`config.mk`:
```
export PLATFORM = ihp-sg13g2
export DESIGN_NAME = i2c_init_sequencer
export DESIGN_NICKNAME = d
export VERILOG_FILES = /design/src/rtl/i2c_init_sequencer.sv
export SDC_FILE = /design/constraint.sdc
export NUM_CORES = 1
export LEC_CHECK = 0
export ABC_AREA = 1
export BUFFER_PORTS_ARGS = -buffer_cell sg13g2_buf_4
export CORE_MARGIN = 17
export CORE_UTILIZATION = 35
export CTS_CLUSTER_DIAMETER = 60
export DETAILED_ROUTE_END_ITERATION = 6
export PLACE_DENSITY_LB_ADDON = 0.05
export SLEW_MARGIN = 5
export SYNTH_ARGS = -nofsm -noshare
export SYNTH_HDL_FRONTEND = slang
export SYNTH_SLANG_ARGS = --single-unit
export TNS_END_PERCENT = 20
```
`constraint.sdc`:
```
create_clock -name clock_100khz -period 1.4 [get_ports clock_100khz]
set_clock_uncertainty 0.05 [all_clocks]
set_input_delay 0.28 -clock clock_100khz [delete_from_list [all_inputs] [get_ports clock_100khz]]
set_output_delay 0.28 -clock clock_100khz [all_outputs]
set_load 0.01 [all_outputs]
```
`src/rtl/i2c_init_sequencer.sv`:
```
// i2c_init_sequencer: walks the ADV7513 init table and issues one 3-byte
// I2C write per entry, with NACK/timeout retry and hot-plug reruns.
module i2c_init_sequencer #(
    parameter logic [7:0] SLAVE_ADDR    = 8'h72,
    parameter int         NUM_REGS      = 12,
    parameter int         MAX_RETRIES   = 3,
    parameter int         STARTUP_DELAY = 20000,
    parameter int         TIMEOUT       = 255,
    parameter int         RETRY_GAP     = 2
) (
    input  logic        clock_100khz,
    input  logic        reset,
    input  logic        init_request,
    input  logic        hpd,
    input  logic        stop,
    input  logic        ack,
    output logic        start,
    output logic [7:0]  slave_address,
    output logic [15:0] register_data,
    output logic        busy,
    output logic        done,
    output logic        error,
    output logic [3:0]  error_index
);

    localparam int CMAX0 = (STARTUP_DELAY > TIMEOUT) ? STARTUP_DELAY : TIMEOUT;
    localparam int CMAX  = (CMAX0 > RETRY_GAP) ? CMAX0 : RETRY_GAP;
    localparam int CW    = $clog2(CMAX + 1);
    localparam int TW    = (MAX_RETRIES < 1) ? 1 : $clog2(MAX_RETRIES + 1);

    localparam logic [CW-1:0] STARTUP_LAST = CW'(STARTUP_DELAY - 1);
    localparam logic [CW-1:0] TIMEOUT_LAST = CW'(TIMEOUT);
    localparam logic [CW-1:0] GAP_LAST     = CW'(RETRY_GAP - 1);
    localparam logic [3:0]    LAST_IDX     = 4'(NUM_REGS - 1);
    localparam logic [TW-1:0] TRIES_MAX    = TW'(MAX_RETRIES);

    typedef enum logic [3:0] {
        S_STARTUP,
        S_IDLE,
        S_LOAD,
        S_ISSUE,
        S_WAIT,
        S_CHECK,
        S_FAIL,
        S_GAP,
        S_DONE,
        S_ERROR
    } state_t;

    state_t        state;
    state_t        state_next;
    logic [CW-1:0] cnt;
    logic [3:0]    idx;
    logic [TW-1:0] tries;
    logic          nack_seen;
    logic          pending;
    logic          hpd_meta;
    logic          hpd_sync;
    logic          hpd_prev;
    logic          hpd_rise;
    logic          rerun;

    logic cnt_clr;
    logic idx_clr;
    logic idx_inc;
    logic tries_clr;
    logic tries_inc;
    logic pend_clr;
    logic clr_flags;

    function automatic logic [15:0] table_entry(input logic [3:0] i);
        case (i)
            4'd0:    table_entry = 16'h4110;
            4'd1:    table_entry = 16'h9803;
            4'd2:    table_entry = 16'h9AE0;
            4'd3:    table_entry = 16'h9C30;
            4'd4:    table_entry = 16'h9D61;
            4'd5:    table_entry = 16'hA2A4;
            4'd6:    table_entry = 16'hA3A4;
            4'd7:    table_entry = 16'hE0D0;
            4'd8:    table_entry = 16'hF900;
            4'd9:    table_entry = 16'h1500;
            4'd10:   table_entry = 16'h1630;
            4'd11:   table_entry = 16'hAF06;
            default: table_entry = 16'h0000;
        endcase
    endfunction

    assign slave_address = SLAVE_ADDR;
    assign hpd_rise      = hpd_sync & ~hpd_prev;
    assign rerun         = pending | hpd_rise;

    always_ff @(posedge clock_100khz) begin
        if (reset) begin
            hpd_meta <= 1'b0;
            hpd_sync <= 1'b0;
            hpd_prev <= 1'b0;
        end else begin
            hpd_meta <= hpd;
            hpd_sync <= hpd_meta;
            hpd_prev <= hpd_sync;
        end
    end

    always_ff @(posedge clock_100khz) begin
        if (reset) begin
            state <= S_STARTUP;
        end else begin
            state <= state_next;
        end
    end

    always_comb begin
        state_next = state;
        cnt_clr    = 1'b0;
        idx_clr    = 1'b0;
        idx_inc    = 1'b0;
        tries_clr  = 1'b0;
        tries_inc  = 1'b0;
        pend_clr   = 1'b0;
        clr_flags  = 1'b0;
        unique case (state)
            S_STARTUP: begin
                if (cnt == STARTUP_LAST) begin
                    state_next = S_LOAD;
                    idx_clr    = 1'b1;
                    tries_clr  = 1'b1;
                    pend_clr   = 1'b1;
                end
            end
            S_IDLE: begin
                if (init_request || rerun) begin
                    state_next = S_LOAD;
                    idx_clr    = 1'b1;
                    tries_clr  = 1'b1;
                    pend_clr   = 1'b1;
                    clr_flags  = 1'b1;
                end
            end
            S_LOAD: begin
                state_next = S_ISSUE;
            end
            S_ISSUE: begin
                state_next = S_WAIT;
                cnt_clr    = 1'b1;
            end
            S_WAIT: begin
                if (!stop) begin
                    state_next = S_CHECK;
                end else if (cnt == TIMEOUT_LAST) begin
                    state_next = S_FAIL;
                end
            end
            S_CHECK: begin
                if (rerun) begin
                    state_next = S_LOAD;
                    idx_clr    = 1'b1;
                    tries_clr  = 1'b1;
                    pend_clr   = 1'b1;
                end else if (nack_seen) begin
                    state_next = S_FAIL;
                end else if (idx == LAST_IDX) begin
                    state_next = S_DONE;
                end else begin
                    state_next = S_LOAD;
                    idx_inc    = 1'b1;
                    tries_clr  = 1'b1;
                end
            end
            S_FAIL: begin
                // a pending hot-plug abandons retries and restarts cleanly
                if (rerun) begin
                    state_next = S_LOAD;
                    idx_clr    = 1'b1;
                    tries_clr  = 1'b1;
                    pend_clr   = 1'b1;
                end else if (tries == TRIES_MAX) begin
                    state_next = S_ERROR;
                end else begin
                    tries_inc  = 1'b1;
                    cnt_clr    = 1'b1;
                    state_next = (RETRY_GAP == 0) ? S_LOAD : S_GAP;
                end
            end
            S_GAP: begin
                if (cnt == GAP_LAST) begin
                    state_next = S_LOAD;
                end
            end
            S_DONE: begin
                state_next = S_IDLE;
            end
            S_ERROR: begin
                state_next = S_IDLE;
            end
            default: begin
                state_next = S_IDLE;
            end
        endcase
    end

    always_ff @(posedge clock_100khz) begin
        if (reset) begin
            cnt       <= '0;
            idx       <= '0;
            tries     <= '0;
            nack_seen <= 1'b0;
            pending   <= 1'b0;
        end else begin
            if (cnt_clr) begin
                cnt <= '0;
            end else if (state == S_STARTUP || state == S_WAIT || state == S_GAP) begin
                cnt <= cnt + 1'b1;
            end

            if (idx_clr) begin
                idx <= '0;
            end else if (idx_inc) begin
                idx <= idx + 4'd1;
            end

            if (tries_clr) begin
                tries <= '0;
            end else if (tries_inc) begin
                tries <= tries + 1'b1;
            end

            if (state == S_LOAD) begin
                nack_seen <= 1'b0;
            end else if (state == S_WAIT) begin
                nack_seen <= nack_seen | ack;
            end

            if (pend_clr) begin
                pending <= 1'b0;
            end else if (hpd_rise) begin
                pending <= 1'b1;
            end
        end
    end

    // outputs are registered from the next state so they line up with it
    always_ff @(posedge clock_100khz) begin
        if (reset) begin
            start         <= 1'b0;
            register_data <= 16'h0000;
            busy          <= 1'b0;
            done          <= 1'b0;
            error         <= 1'b0;
            error_index   <= 4'd0;
        end else begin
            start <= (state_next == S_ISSUE);
            busy  <= !(state_next inside {S_IDLE, S_DONE, S_ERROR});

            if (state == S_LOAD) begin
                register_data <= table_entry(idx);
            end

            if (clr_flags) begin
                done <= 1'b0;
            end else if (state_next == S_DONE) begin
                done <= 1'b1;
            end

            if (clr_flags) begin
                error <= 1'b0;
            end else if (state_next == S_ERROR) begin
                error       <= 1'b1;
                error_index <= idx;
            end
        end
    end

endmodule

```
# Word level (Yosys, flattened, before mapping)

Memory sizes are Yosys's and may differ from the RTL's. A register that Yosys moved wholly into a read port is not among the register bits.
Cells that the tools add are included.

Register bits: 54
Bits in latches: 0
RAM bits: 0
Memory bits (read-only): 240
Bits of input ports: 6
Output and inout port bits: 32
Logic and storage cells: 79
Memories: 1

Add/subtract/negate cells: 3
Multipliers: 0
Div/mod/pow operators: 0
Order comparisons: 0
Eq/ne operators: 16
Shifts and indexed selects: 0
Mux-type cells: 26
Bitwise logic cells: 5
Reduce and logical (&&, ||, !) cells: 13

Memories:

| memory          | depth | width | rd ports | clocked after Yosys merged registers in | write ports | RTL line | source |
|---|---|---|---|---|---|---|---|
| (no name shown) | 16    | 15    | 1        | 1                                       | 0           | 72       | `case (i)` |

Operators by type and width:

| kind                    | number |
|---|---|
| $mux W4                 | 10 |
| $pmux W4 S8             | 1 |
| $eq A4 B3 Y1 const B    | 4 |
| $add A15 B1 Y15 const B | 1 |
| $eq A15 B1 Y1 const B   | 1 |
| $eq A15 B15 Y1 const B  | 1 |
| $eq A15 B8 Y1 const B   | 1 |
| $eq A4 B2 Y1 const B    | 3 |
| $eq A4 B4 Y1 const B    | 3 |
| $mux W1                 | 12 |
| $reduce_or A2 Y1        | 6 |
| $eq A4 B1 Y1 const B    | 2 |
| $add A4 B1 Y4 const B   | 1 |
| $logic_not A4 Y1        | 1 |
| $pmux W1 S4             | 1 |
| $logic_or A1 B1 Y1      | 3 |
| $pmux W1 S3             | 1 |
| $reduce_bool A3 Y1      | 1 |
| $add A2 B1 Y2 const B   | 1 |
| $eq A2 B2 Y1 const B    | 1 |
| $not A1 Y1              | 2 |
| $or A1 B1 Y1            | 2 |
| $pmux W1 S2             | 1 |
| $reduce_and A2 Y1       | 1 |
| 2 further kinds         | 2 |

# Longest topological paths before layout

Gate-level depths: netlist of run 1.

Word-level depth: 9
Gate-level depth with buffers: 11
Gate-level depth less buffers: 11

# Worst setup path after synthesis of run 1

OpenSTA, ideal clock, no wires.

Path type: register -> register
From: register state[2]
To: register cnt[10]
Library setup time: 0.126 ns
Arrival time: 0.948 ns
Required time: 1.224 ns
Path slack: 0.276 ns
Cell stages (with the launch flop): 11
Buffers on the path: 1
Clock period less this slack: 1.124 ns
Cells stage by stage: dfrbpq_1 inv_2 nor2_2 nor2b_1 and2_1 nand2_2 o21ai_1 nor2_2 inv_2 buf_4 nor3_1

Word-level cells in the longest chain between the ends: 3
Elaborated cells on any way between the ends: 9
Those cells by class: eq/ne: 4; mux: 1; reduce/logical: 4

RTL lines:

| element                                                                 | RTL line | source |
|---|---|---|
| start: declaration                                                      | 50       | `state_t state;` |
| start signal: assignment                                                | 109      | `state <= state_next;` |
| $eq A4 B3 Y1, or another cell as far along                              | 122      | `unique case (state)` |
| $pmux W1 S2 or $logic_or A1 B1 Y1 (tied branches)                       | 122, 212 |  |
| $reduce_or A2 Y1 (no source line) or $logic_or A1 B1 Y1 (tied branches) | -        |  |
| end signal: assignment                                                  | 213      | `cnt <= cnt + 1'b1;` |
| end: declaration                                                        | 52       | `logic [CW-1:0] cnt;` |

Several ways; a longest one is shown, not always the timed one.
A chain may end at the register's enable or synchronous reset.

# Worst setup path in the final report of run 1

From: register state[2]
To: register cnt[6]

The elaborated chain is that of the path after synthesis.

==> results_tabular.tex, run 1 <==
\begin{tabular}{lr}
\hline
Metric & Value \\
\hline
\multicolumn{2}{l}{\textbf{Routing}} \\
Wirelength, routed & 8870 um \\
Number of remaining DRC errors & 0 \\
Vias/cell & 5.16 \\
Final antenna-violating net count & 0 \\
Routed Metal2 length & 4500 um \\
Total number of vias & 2,301 \\
Iter 0 DRT Violations & 125 \\
Detailed-routing iteration count for the pre-antenna-repair pass & 4 \\
Metal4 routed WL & 100 um \\
Average detailed-routed wire length per instance & 19.9 um \\
Routed length on Metal3 & 4280 um \\
\multicolumn{2}{l}{\textbf{Place}} \\
Buffers on Ports & 28 \\
Post-DP Area & 0.00585 mm\^{}2 \\
Detailed placement HPWL & 7230 um \\
Routability cong. & 0.464 \\
\multicolumn{2}{l}{\textbf{Clocking}} \\
Maximum count of clock buffers along a single path & 2 \\
TritonCTS clock tree & done \\
Latest clock arrival within the worst-skew pair & 0.24 ns \\
Clock net sink count & 53 \\
Number of CTS-inserted buffers & 9 \\
Clock-pin slew reported for the worst setup and hold paths after clock tree synthesis & 0.06 ns \\
H-tree Lvls & 3 \\
Count of hold buffers inserted by post-cts repair & 0 \\
Clock tree root driver cell & sg13g2\_buf\_4 \\
\multicolumn{2}{l}{\textbf{Synthesis}} \\
Synthesized area per cell & 14.6 um\^{}2 \\
Proportion of synthesized chip area in sequential cells & 52.2\% \\
Most frequently used flop master after synthesis & sg13g2\_dfrbpq\_1 \\
Post-synthesis cell count & 340 \\
Area share of the largest cell type after synthesis & 52.2\% \\
Post-synth top area cell & sg13g2\_dfrbpq\_1 \\
Number of synthesis warnings & 1 \\
Synthesized cell area & 0.00498 mm\^{}2 \\
Number of distinct library cells after synthesis & 30 \\
Most numerous cell types in the synthesized netlist & sg13g2\_dfrbpq\_1 (53), sg13g2\_nor2\_1 (50), sg13g2\_inv\_1 (45) \\
Flip-flop and latch count after synthesis & 53 \\
Most instantiated library cell after synthesis & sg13g2\_dfrbpq\_1 \\
Cell types occupying the most area after synthesis & sg13g2\_dfrbpq\_1 (52\%), sg13g2\_nor2\_1 (7.3\%), sg13g2\_nand2\_1 (5.5\%), sg13g2\_inv\_1 (4.9\%), sg13g2\_nor3\_1 (4.7\%) \\
\multicolumn{2}{l}{\textbf{Pwr}} \\
PD cells & 451 mW/mm\^{}2 \\
Power Total & 0.00272 W \\
Largest vdd supply drop & 4420 uV \\
Static leakage power & 508 nW \\
\multicolumn{2}{l}{\textbf{STA}} \\
Number of pins with negative max-slew slack in the final report & 0 \\
Actual transition at the worst max-transition pin & 0.231 ns \\
Period utilization & 92.2\% \\
Tmin final & 1.29 ns \\
Setup repair after global routing missed its margin & yes \\
Final setup violation count & 0 \\
Maximum achievable frequency & 775 MHz \\
Number of max-fanout violations in the final report & 0 \\
Max-slew headroom at the worst pin & 90.8\% \\
Number of failing hold endpoints at the final stage & 0 \\
\multicolumn{2}{l}{\textbf{GRT}} \\
Metal2 track utilization from global routing & 13.1\% \\
GRT Metal4 Usage & 0\% \\
Maximum number of pins on one net before global-route repair & 9 \\
Global route hottest layer & Metal2 \\
Number of global-route vias before repair & 2,418 \\
Initial antenna violation count & 0 \\
GRT Util Overall & 5.48\% \\
Sum of overflow across all layers after global routing & 0 \\
First-pass GRT wire length & 14,600 um \\
Metal3 track utilization from global routing & 9.25\% \\
\multicolumn{2}{l}{\textbf{Critical path}} \\
Maximum fanout encountered on the critical timing path & 8 \\
Critical setup path kind & flop to flop \\
Data required, critical path & 1.48 ns \\
Element type at the critical path end & flop \\
Arrival @ worst endpoint & 1.37 ns \\
Startpoint type of the worst setup path & flop \\
R2R cell count & 10 \\
\multicolumn{2}{l}{\textbf{Floorplanning}} \\
Number of placement rows & 31 \\
Tapcell count & 0 \\
Die extent in x & 153 um \\
Die span in y & 153 um \\
Area of the die & 0.0235 mm\^{}2 \\
Floorplan core area & 0.0139 mm\^{}2 \\
Initial standard-cell utilization of the core & 35.8\% \\
Number of ports placed on the die boundary & 38 \\
\multicolumn{2}{l}{\textbf{Layout}} \\
Final cell area excluding filler cells & 0.00604 mm\^{}2 \\
Final core utilization & 43.5\% \\
Proportion of layout cells with a drive suffix above 1 & 14.6\% \\
Area Overhead vs Synth & 21.3\% \\
Number of nets in the finished design & 451 \\
Number of inserted diodes & 0 \\
\multicolumn{2}{l}{\textbf{Hold path}} \\
Class of the most critical hold timing path & primary input to flop \\
Count of cells along the worst hold path & 2 \\
\multicolumn{2}{l}{\textbf{Job}} \\
Number of max-cap violations & 0 \\
\multicolumn{2}{l}{\textbf{Run status}} \\
Status & finished clean \\
\hline
\end{tabular}
==> path summary, 6_finish.rpt <==
check / slack [ns] / end / from
max reg2reg: 0.11 / cnt[6]$_SDFFE_PP0P_ / state[2]$_SDFF_PP0_
min: 0.14 / hpd_meta$_SDFF_PP0_ / hpd
max: 0.11 / cnt[6]$_SDFFE_PP0P_ / state[2]$_SDFF_PP0_
min reg2reg: 0.23 / hpd_sync$_SDFF_PP0_ / hpd_meta$_SDFF_PP0_
==> layout by cell type (no fill, tap or decap), drive strengths merged <==
cell type,count
a21oi,24
nand3b,1
inv,53
tielo,5
nor2,53
a221oi,1
nor3,31
dfrbpq,53
nand3,16
a22oi,2
xor2,1
buf,57
tiehi,57
and2,3
nand4,6
nor2b,6
nor4,2
nand2b,3
o21ai,22
nand2,44
a21o,6
==> timing repair <==
item / in CTS / in global routing
setup buffers: 0 / 3
endpoints found under the setup margin: 0 / 14
resized for setup: 0 / 3
==> where the power goes <==
part	internal (W)	total [W]	switching [W]
clock	0.000244	0.000588	0.000343
combinational	0.0000236	0.0000795	0.0000559
sequential	0.00205	0.00205	0.00000452
==> routing by layer <==
metal	up-vias	part of all wire (%)
Metal1	1291	-
Metal2	982	51
Metal3	28	48
Metal4	0	1.1
Metal5	-	0
==> state kept, by name, summed over array words and instances (netlist names), 2 cells and up <==
name,count
cnt,15
register_data,15
error_index,4
idx,4
state,4
tries,2
==> area by class of cell <==
cell class	instances	area, um^2
clock buffers	9	131
clock inverters	3	16.3
fillers	892	7850
inverters	50	287
multi-input cells	221	1980
flip-flops and latches	53	2600
tie cells	62	450
repair buffers	48	577
==> per-stage QoR <==
step / TNS [ns] / hold slack [ns] / cells / setup slack, ns
after floorplan: 0 / 0.196 / 400 / 0.276
after global placement: 0 / 0.222 / 431 / 0.0445
after detailed placement: 0 / 0.224 / 431 / 0.0339
after CTS: 0 / 0.125 / 443 / 0.00500
after global routing: -0.0377 / 0.118 / 446 / -0.0217
final: 0 / 0.140 / 446 / 0.109
==> worst max-delay path: stages, from the launching register on <==
cell and delay (ns):
sg13g2_dfrbpq_1 0.20, sg13g2_inv_2 0.03, sg13g2_nor2_2 0.13, sg13g2_nor2b_1 0.18, sg13g2_and2_1 0.15, sg13g2_nand2_2 0.06, sg13g2_o21ai_1 0.07, sg13g2_nor2_2 0.10
sg13g2_inv_2 0.07, sg13g2_buf_8 0.09, sg13g2_nor3_1 0.03
==> logic make-up after synthesis <==
kind of cell,after synthesis,share of synthesized area (%)
buffers and inverters,64,7.84
xor gates and xnor gates,1,0.292
and+or+nand+nor,165,28.7
AOI/OAI and AO/OA,55,10.7
DFF,53,52.2
other,2,0.292
Power figures use the tool's default switching activity.
==> run 2, diff against run 1 <==
PLACE_DENSITY = 0.61   (was unset)
PLACE_DENSITY_LB_ADDON = unset   (was 0.05)
==> run 2 against run 1 <==
Utilization fell by 0.35 points. Sequential power barely moved. Register-to-register slack got worse by 0.04 ns. Non-clock buffer count fell by 4. Die area did not move. Critical endpoint is now idx[3]$_SDFFE_PP0P_. Largest power group unchanged.
==> results_tabular.tex, run 2 (same netlist as run 1, synthesis figures left out) <==
\begin{tabular}{lr}
\hline
Metric & Value \\
\hline
\multicolumn{2}{l}{\textbf{Critical path}} \\
Maximum fanout encountered on the critical timing path & 7 (-1) \\
Worst reg2reg startpoint & state[2]\$\_SDFF\_PP0\_ \\
Path length in cells of the critical path & 8 (-2) \\
Most frequent CP cell & sg13g2\_nor3\_2 \\
Cell with the biggest individual delay on the critical path & sg13g2\_nand3\_1 \\
Arrival @ worst endpoint & 1.39 ns (+0.02 ns) \\
Cell family contributing the most delay on the critical path & simple AND/OR/NAND/NOR gates \\
CP Cell Sequence & inv\_2 > nor2\_2 > nand3\_1 > nor3\_2 > nand2\_2 > nor3\_2 > nor2\_1 > nor3\_2 \\
Startpoint type of the worst setup path & flop \\
Worst setup slack for register-to-register paths & 0.07 ns (-0.04 ns) \\
Element type at the critical path end & flop \\
Worst path bufs/invs & 1 (-2) \\
Largest stage delay, worst path & 0.26 ns (+0.06 ns) \\
R2r endpoint & idx[3]\$\_SDFFE\_PP0P\_ \\
Critical setup path kind & flop to flop \\
Data required, critical path & 1.46 ns (-0.02 ns) \\
R2R cell count & 8 (-2) \\
\multicolumn{2}{l}{\textbf{STA}} \\
Setup ws final & 0.0657 ns (-0.0433 ns) \\
Period utilization & 95.3\% (+3.1 points) \\
Number of pins with negative max-slew slack in the final report & 0 (unchanged) \\
Setup repair after global routing missed its margin & yes \\
Number of failing hold endpoints at the final stage & 0 (unchanged) \\
Maximum achievable frequency & 749 MHz (-3.2\%) \\
Final setup violation count & 0 (unchanged) \\
Max-slew headroom at the worst pin & 90.2\% (-0.63 points) \\
Number of max-fanout violations in the final report & 0 (unchanged) \\
Tmin final & 1.33 ns (+0.0433 ns) \\
Actual transition at the worst max-transition pin & 0.247 ns (+0.0158 ns) \\
\multicolumn{2}{l}{\textbf{Routing}} \\
Routed length on Metal3 & 4090 um (-4.3\%) \\
Iter 0 DRT Violations & 130 (+4.0\%) \\
Routed Metal2 length & 4190 um (-6.8\%) \\
Wirelength, routed & 8500 um (-4.2\%) \\
Vias/cell & 5.32 (+3.1\%) \\
Average detailed-routed wire length per instance & 19.2 um (-3.4\%) \\
Final antenna-violating net count & 0 (unchanged) \\
Number of remaining DRC errors & 0 (unchanged) \\
Metal4 routed WL & 211 um (+110\%) \\
Total number of vias & 2,350 (+2.1\%) \\
Highest layer used for signal routing & Metal4 \\
Detailed-routing iteration count for the pre-antenna-repair pass & 4 (unchanged) \\
\multicolumn{2}{l}{\textbf{Layout}} \\
Number of inserted diodes & 0 (unchanged) \\
Final Instance Count excl. Fillers & 442 (-0.90\%) \\
Highest-count cells in the layout ignoring fill and taps & sg13g2\_tiehi (57), sg13g2\_dfrbpq\_1 (53), sg13g2\_nor2\_1 (50) \\
Leading cell type in the layout, fill and taps excluded & sg13g2\_tiehi \\
Area Overhead vs Synth & 20.3\% \\
Final core utilization & 43.1\% (-0.35 points) \\
Number of nets in the finished design & 447 (-0.89\%) \\
Proportion of layout cells with a drive suffix above 1 & 14.5\% (-0.094 points) \\
Number of fill cells in the layout & 894 (+0.22\%) \\
Biggest registers after layout & cnt: 15 flops, register\_data: 15 flops \\
\multicolumn{2}{l}{\textbf{Clocking}} \\
TritonCTS clock tree & done \\
Latest clock arrival within the worst-skew pair & 0.24 ns (about the same) \\
Number of CTS-inserted buffers & 9 (unchanged) \\
Clock tree root driver cell & sg13g2\_buf\_4 \\
Clock net sink count & 53 (unchanged) \\
Maximum count of clock buffers along a single path & 2 (unchanged) \\
H-tree Lvls & 3 (unchanged) \\
Count of hold buffers inserted by post-cts repair & 0 (unchanged) \\
Clock-pin slew reported for the worst setup and hold paths after clock tree synthesis & 0.05 ns (about the same) \\
\multicolumn{2}{l}{\textbf{Pwr}} \\
Static leakage power & 510 nW (+0.49\%) \\
Largest vdd supply drop & 14,300 uV (+220\%) \\
PD cells & 451 mW/mm\^{}2 (about the same) \\
\multicolumn{2}{l}{\textbf{Place}} \\
Buffers on Ports & 28 (unchanged) \\
Detailed placement HPWL & 6840 um (-5.3\%) \\
Routability cong. & 0.479 (+3.2\%) \\
Inst Count DP & 427 (-0.93\%) \\
Worst slack after detailed placement & 0.0787 ns (+0.0449 ns) \\
\multicolumn{2}{l}{\textbf{Floorplanning}} \\
Initial standard-cell utilization of the core & 35.8\% (unchanged) \\
Die extent in x & 153 um (unchanged) \\
Die span in y & 153 um (unchanged) \\
Number of placement rows & 31 (unchanged) \\
Floorplan core area & 0.0139 mm\^{}2 (unchanged) \\
Area of the die & 0.0235 mm\^{}2 (unchanged) \\
Number of ports placed on the die boundary & 38 (unchanged) \\
Tapcell count & 0 (unchanged) \\
\multicolumn{2}{l}{\textbf{Hold path}} \\
Capture endpoint of the worst hold path & hpd\_meta\$\_SDFF\_PP0\_ \\
Beginning of the worst hold path & hpd \\
Class of the most critical hold timing path & primary input to flop \\
Count of cells along the worst hold path & 2 (unchanged) \\
\multicolumn{2}{l}{\textbf{GRT}} \\
First-pass GRT wire length & 14,200 um (-2.8\%) \\
GRT Util Overall & 5.22\% (-0.27 points) \\
Number of global-route vias before repair & 2,460 (+1.7\%) \\
Sum of overflow across all layers after global routing & 0 (unchanged) \\
Maximum number of pins on one net before global-route repair & 9 (unchanged) \\
Initial antenna violation count & 0 (unchanged) \\
\multicolumn{2}{l}{\textbf{Job}} \\
Number of max-cap violations & 0 (unchanged) \\
\multicolumn{2}{l}{\textbf{Run status}} \\
Status & finished clean \\
\hline
\end{tabular}
[run 2: cell count changes in the layout (fill, tap and decap cells not counted)]
cell / delta
sg13g2_buf_2: +1
sg13g2_nor2_1: +1
sg13g2_buf_8: -1
sg13g2_nor2b_2: +1
sg13g2_nor2_2: -1
sg13g2_inv_4: -1
sg13g2_inv_1: +1
sg13g2_nor2b_1: -1
sg13g2_buf_1: -4
[run 2: stage by stage]
step / power, W / area, um^2 / hold slack, ns / setup TNS, ns
floorplan: 0.00214 / 5410 / 0.196 / 0
global placement: 0.00216 / 5820 / 0.203 / 0
detailed placement: 0.00216 / 5820 / 0.205 / 0
CTS: 0.00273 / 5960 / 0.126 / 0
global route: 0.00280 / 5990 / 0.110 / -0.00858
finish: 0.00270 / 5990 / 0.141 / 0
[run 2: cell type report]
type	instances	area, um^2	share of cell area [%]
inverter	50	281	4.70
clock inverter	3	16.3	0.273
timing repair buffer	44	533	8.91
sequential	53	2600	43.4
multi-input combinational	221	1980	33.1
tie	62	450	7.51
clock buffer	9	131	2.18
[run 2: power breakdown]
| group | internal (W) | total, W | switching (W) |
|---|---|---|---|
| combinational | 0.0000216 | 0.0000762 | 0.0000545 |
| clock | 0.000244 | 0.000568 | 0.000324 |
| sequential | 0.00205 | 0.00206 | 0.00000447 |
[run 2: worst max path at each step]
stage	from	to	slack (ns)
after floorplan	state[2]$_SDFF_PP0_	cnt[10]$_SDFFE_PP0P_	0.28
after global placement	state[2]$_SDFF_PP0_	cnt[0]$_SDFFE_PP0P_	0.1
after detailed placement	state[2]$_SDFF_PP0_	cnt[7]$_SDFFE_PP0P_	0.08
after CTS	state[2]$_SDFF_PP0_	cnt[2]$_SDFFE_PP0P_	0.06
after global routing	state[2]$_SDFF_PP0_	idx[3]$_SDFFE_PP0P_	-0.009
final	state[2]$_SDFF_PP0_	idx[3]$_SDFFE_PP0P_	0.07
[run 2: timing repair]
action | 4_1_cts | 5_1_grt
resized for setup | 0 | 1
setup buffers | 0 | 3
setup endpoints to repair | 0 | 11
[run 2: per-layer routing]
layer	vias up	GRT usage, %
Metal1	1281	-
Metal2	1036	12.3
Metal3	33	8.94
Metal4	0	0
Metal5	-	0
==> run 3, diff against run 2 <==
ABC_AREA = 0   (was 1)
ABC_CLOCK_PERIOD_IN_PS = 1400   (was unset)
PLACE_DENSITY = 0.6   (was 0.61)
SETUP_SLACK_MARGIN = 0.05   (was unset)
==> run 3 against run 2 <==
Clock power increased by 1%. Die area increased by 4.2%. Non-clock buffer count grew 24. Cell area rose by 5.5%. Synthesized cell count is 2.4% lower. Global-route usage about the same. Flip-flop and latch count unchanged. Setup slack better by 0.036 ns. Critical path depth down 3. Count of clock-buffer cells in the layout is the same. Register-to-register slack improved by 0.04 ns. Routed wire length grew 6.6%. Critical path type unchanged.
==> results_tabular.tex, run 3 <==
\begin{tabular}{lr}
\hline
Metric & Value \\
\hline
\multicolumn{2}{l}{\textbf{Run status}} \\
Status & finished clean \\
\multicolumn{2}{l}{\textbf{GRT}} \\
First-pass GRT wire length & 14,900 um (+4.6\%) \\
GRT Util Overall & 5.25\% (+0.031 points) \\
Global route hottest layer & Metal2 \\
Metal3 track utilization from global routing & 8.49\% (-0.45 points) \\
Sum of overflow across all layers after global routing & 0 (unchanged) \\
Maximum number of pins on one net before global-route repair & 9 (unchanged) \\
Number of global-route vias before repair & 2,494 (+1.4\%) \\
GRT Metal4 Usage & 0.0931\% (+0.093 points) \\
Initial antenna violation count & 0 (unchanged) \\
Metal2 track utilization from global routing & 12.9\% (+0.60 points) \\
\multicolumn{2}{l}{\textbf{Synthesis}} \\
Flip-flop and latch count after synthesis & 53 (unchanged) \\
Synthesized cell area & 0.00525 mm\^{}2 (+5.4\%) \\
Area share of the largest cell type after synthesis & 49.5\% (-2.7 points) \\
Proportion of synthesized chip area in sequential cells & 49.5\% (-2.7 points) \\
Most numerous cell types in the synthesized netlist & sg13g2\_dfrbpq\_1 (53), sg13g2\_nor2\_1 (37), sg13g2\_a21oi\_1 (27) \\
Post-synth top area cell & sg13g2\_dfrbpq\_1 \\
Synthesized area per cell & 15.8 um\^{}2 (+7.9\%) \\
Number of synthesis warnings & 1 (unchanged) \\
Cell types occupying the most area after synthesis & sg13g2\_dfrbpq\_1 (49\%), sg13g2\_nor2\_1 (5.1\%), sg13g2\_a21oi\_1 (4.7\%), sg13g2\_xor2\_1 (3.9\%), sg13g2\_nor3\_1 (3.6\%) \\
Most frequently used flop master after synthesis & sg13g2\_dfrbpq\_1 \\
Most instantiated library cell after synthesis & sg13g2\_dfrbpq\_1 \\
Post-synthesis cell count & 332 (-2.4\%) \\
Number of distinct library cells after synthesis & 30 (unchanged) \\
\multicolumn{2}{l}{\textbf{Critical path}} \\
Element type at the critical path end & flop \\
Data required, critical path & 1.46 ns (about the same) \\
Startpoint type of the worst setup path & flop \\
Maximum fanout encountered on the critical timing path & 7 (unchanged) \\
Arrival @ worst endpoint & 1.36 ns (-0.03 ns) \\
Critical setup path kind & flop to flop \\
\multicolumn{2}{l}{\textbf{Routing}} \\
Iter 0 DRT Violations & 196 (+51\%) \\
Vias/cell & 5.48 (+3.1\%) \\
Average detailed-routed wire length per instance & 20.5 um (+6.6\%) \\
Number of remaining DRC errors & 0 (unchanged) \\
Wirelength, routed & 9060 um (+6.6\%) \\
Final antenna-violating net count & 0 (unchanged) \\
Detailed-routing iteration count for the pre-antenna-repair pass & 4 (unchanged) \\
Total number of vias & 2,423 (+3.1\%) \\
\multicolumn{2}{l}{\textbf{STA}} \\
Setup ws final & 0.102 ns (+0.0362 ns) \\
Worst hold margin & 0.123 ns (-0.0183 ns) \\
Max-slew headroom at the worst pin & 90.1\% (about the same) \\
Period utilization & 92.7\% (-2.6 points) \\
Final setup violation count & 0 (unchanged) \\
Tmin final & 1.30 ns (-0.0362 ns) \\
Number of pins with negative max-slew slack in the final report & 0 (unchanged) \\
Final total negative setup slack & 0 ns (unchanged) \\
Number of failing hold endpoints at the final stage & 0 (unchanged) \\
Actual transition at the worst max-transition pin & 0.247 ns (+0.000626 ns) \\
Number of max-fanout violations in the final report & 0 (unchanged) \\
Maximum achievable frequency & 770 MHz (+2.8\%) \\
Setup repair after global routing missed its margin & yes \\
\multicolumn{2}{l}{\textbf{Job}} \\
Number of max-cap violations & 0 (unchanged) \\
\multicolumn{2}{l}{\textbf{Place}} \\
Routability cong. & 0.469 (-2.1\%) \\
Detailed placement HPWL & 7030 um (+2.8\%) \\
Worst slack after detailed placement & 0.103 ns (+0.0241 ns) \\
Buffers on Ports & 28 (unchanged) \\
\multicolumn{2}{l}{\textbf{Floorplanning}} \\
Area of the die & 0.0245 mm\^{}2 (+4.2\%) \\
Number of placement rows & 31 (unchanged) \\
Number of ports placed on the die boundary & 38 (unchanged) \\
Floorplan core area & 0.0143 mm\^{}2 (+2.8\%) \\
Initial standard-cell utilization of the core & 36.7\% (+0.89 points) \\
Die extent in x & 156 um (+2.1\%) \\
Tapcell count & 0 (unchanged) \\
Die span in y & 156 um (+2.1\%) \\
\multicolumn{2}{l}{\textbf{Layout}} \\
Number of inserted diodes & 0 (unchanged) \\
Leading cell type in the layout, fill and taps excluded & sg13g2\_tiehi \\
Proportion of layout cells with a drive suffix above 1 & 11.1\% (-3.4 points) \\
Total area of multi-input combinational cells & 0.00234 mm\^{}2 (+18\%) \\
Number of fill cells in the layout & 908 (+1.6\%) \\
Biggest registers after layout & cnt: 15 flops, register\_data: 15 flops \\
Area Overhead vs Synth & 20.4\% (about the same) \\
Final core utilization & 44.2\% (+1.1 points) \\
Highest-count cells in the layout ignoring fill and taps & sg13g2\_tiehi (57), sg13g2\_dfrbpq\_1 (53), sg13g2\_buf\_4 (38) \\
Number of nets in the finished design & 447 (unchanged) \\
Combined flip-flop and latch cell area & 0.00260 mm\^{}2 (unchanged) \\
\multicolumn{2}{l}{\textbf{Pwr}} \\
Static leakage power & 516 nW (+1.2\%) \\
Largest vdd supply drop & 5900 uV (-59\%) \\
Power Total & 0.00272 W (+0.55\%) \\
PD cells & 430 mW/mm\^{}2 (-4.7\%) \\
\multicolumn{2}{l}{\textbf{Clocking}} \\
Latest clock arrival within the worst-skew pair & 0.24 ns (about the same) \\
TritonCTS clock tree & done \\
Clock net sink count & 53 (unchanged) \\
Clock-pin slew reported for the worst setup and hold paths after clock tree synthesis & 0.05 ns (about the same) \\
H-tree Lvls & 3 (unchanged) \\
Maximum count of clock buffers along a single path & 2 (unchanged) \\
Clock tree root driver cell & sg13g2\_buf\_4 \\
Number of CTS-inserted buffers & 9 (unchanged) \\
\multicolumn{2}{l}{\textbf{Hold path}} \\
Class of the most critical hold timing path & primary input to flop \\
\hline
\end{tabular}
## run 3: layout make-up
cell class                 count  share of cell area [%]
timing repair buffer          68                    11.3
tie                           62                    7.12
clock buffer                   9                    2.07
sequential                    53                    41.1
multi-input combinational    235                    37.1
inverter                      12                    1.03
clock inverter                 3                   0.258
## run 3: power breakdown
group          switching (W)   total, W  internal, W
logic              0.0000527  0.0000789    0.0000262
clock network       0.000331   0.000575     0.000244
registers         0.00000801    0.00206      0.00205
total               0.000392    0.00272      0.00232
## run 3: metrics by stage
| stage | instance area (um^2) | cells |
|---|---|---|
| finish | 6320 | 442 |
| global route | 6320 | 442 |
| CTS | 6290 | 441 |
| detailed placement | 6140 | 429 |
| global placement | 6140 | 429 |
| floorplan | 5680 | 392 |
## run 3: repair_timing
| item | CTS | global route |
|---|---|---|
| resized for setup | 0 | 7 |
| setup endpoints to repair | 0 | 37 |
| setup buffers | 0 | 1 |
| hold buffers | 0 | 0 |
## run 3: path summary, 6_finish.rpt
check | from | end | slack (ns) | cells past startpoint
worst max-delay path | state[0]$_SDFF_PP0_ | error_index[0]$_SDFFE_PP0P_ | 0.10 | 5
worst min register to register | hpd_meta$_SDFF_PP0_ | hpd_sync$_SDFF_PP0_ | 0.22 | 1
worst max register to register | state[0]$_SDFF_PP0_ | error_index[0]$_SDFFE_PP0P_ | 0.10 | 5
worst min-delay path | reset | state[0]$_SDFF_PP0_ | 0.12 | 2
## run 3: cells by family (layout without fill, tap and decap cells)
group | count (synthesis) | in the layout | synth area share (%)
buffers and inverters | 42 | 92 | 5.81
other | 2 | 62 | 0.277
AND/OR/NAND/NOR | 158 | 158 | 27.0
flip-flops | 53 | 53 | 49.5
AO/OA/AOI/OAI | 53 | 53 | 10.3
XOR/XNOR | 17 | 17 | 4.70
multiplexers | 7 | 7 | 2.42
## run 3: per-layer routing
| layer | wire length [um] | vias to the layer above |
|---|---|---|
| Metal1 | - | 1325 |
| Metal4 | 168 | 0 |
| Metal3 | 4110 | 40 |
| Metal2 | 4780 | 1058 |
| Metal5 | 0 | - |
## run 3: critical path, stage by stage (launching register included)
cell	delay, ns
sg13g2_dfrbpq_1	0.23
sg13g2_nand2b_1	0.21
sg13g2_nor4_2	0.15
sg13g2_nand2_1	0.24
sg13g2_mux2_1	0.19
sg13g2_nor2b_1	0.10
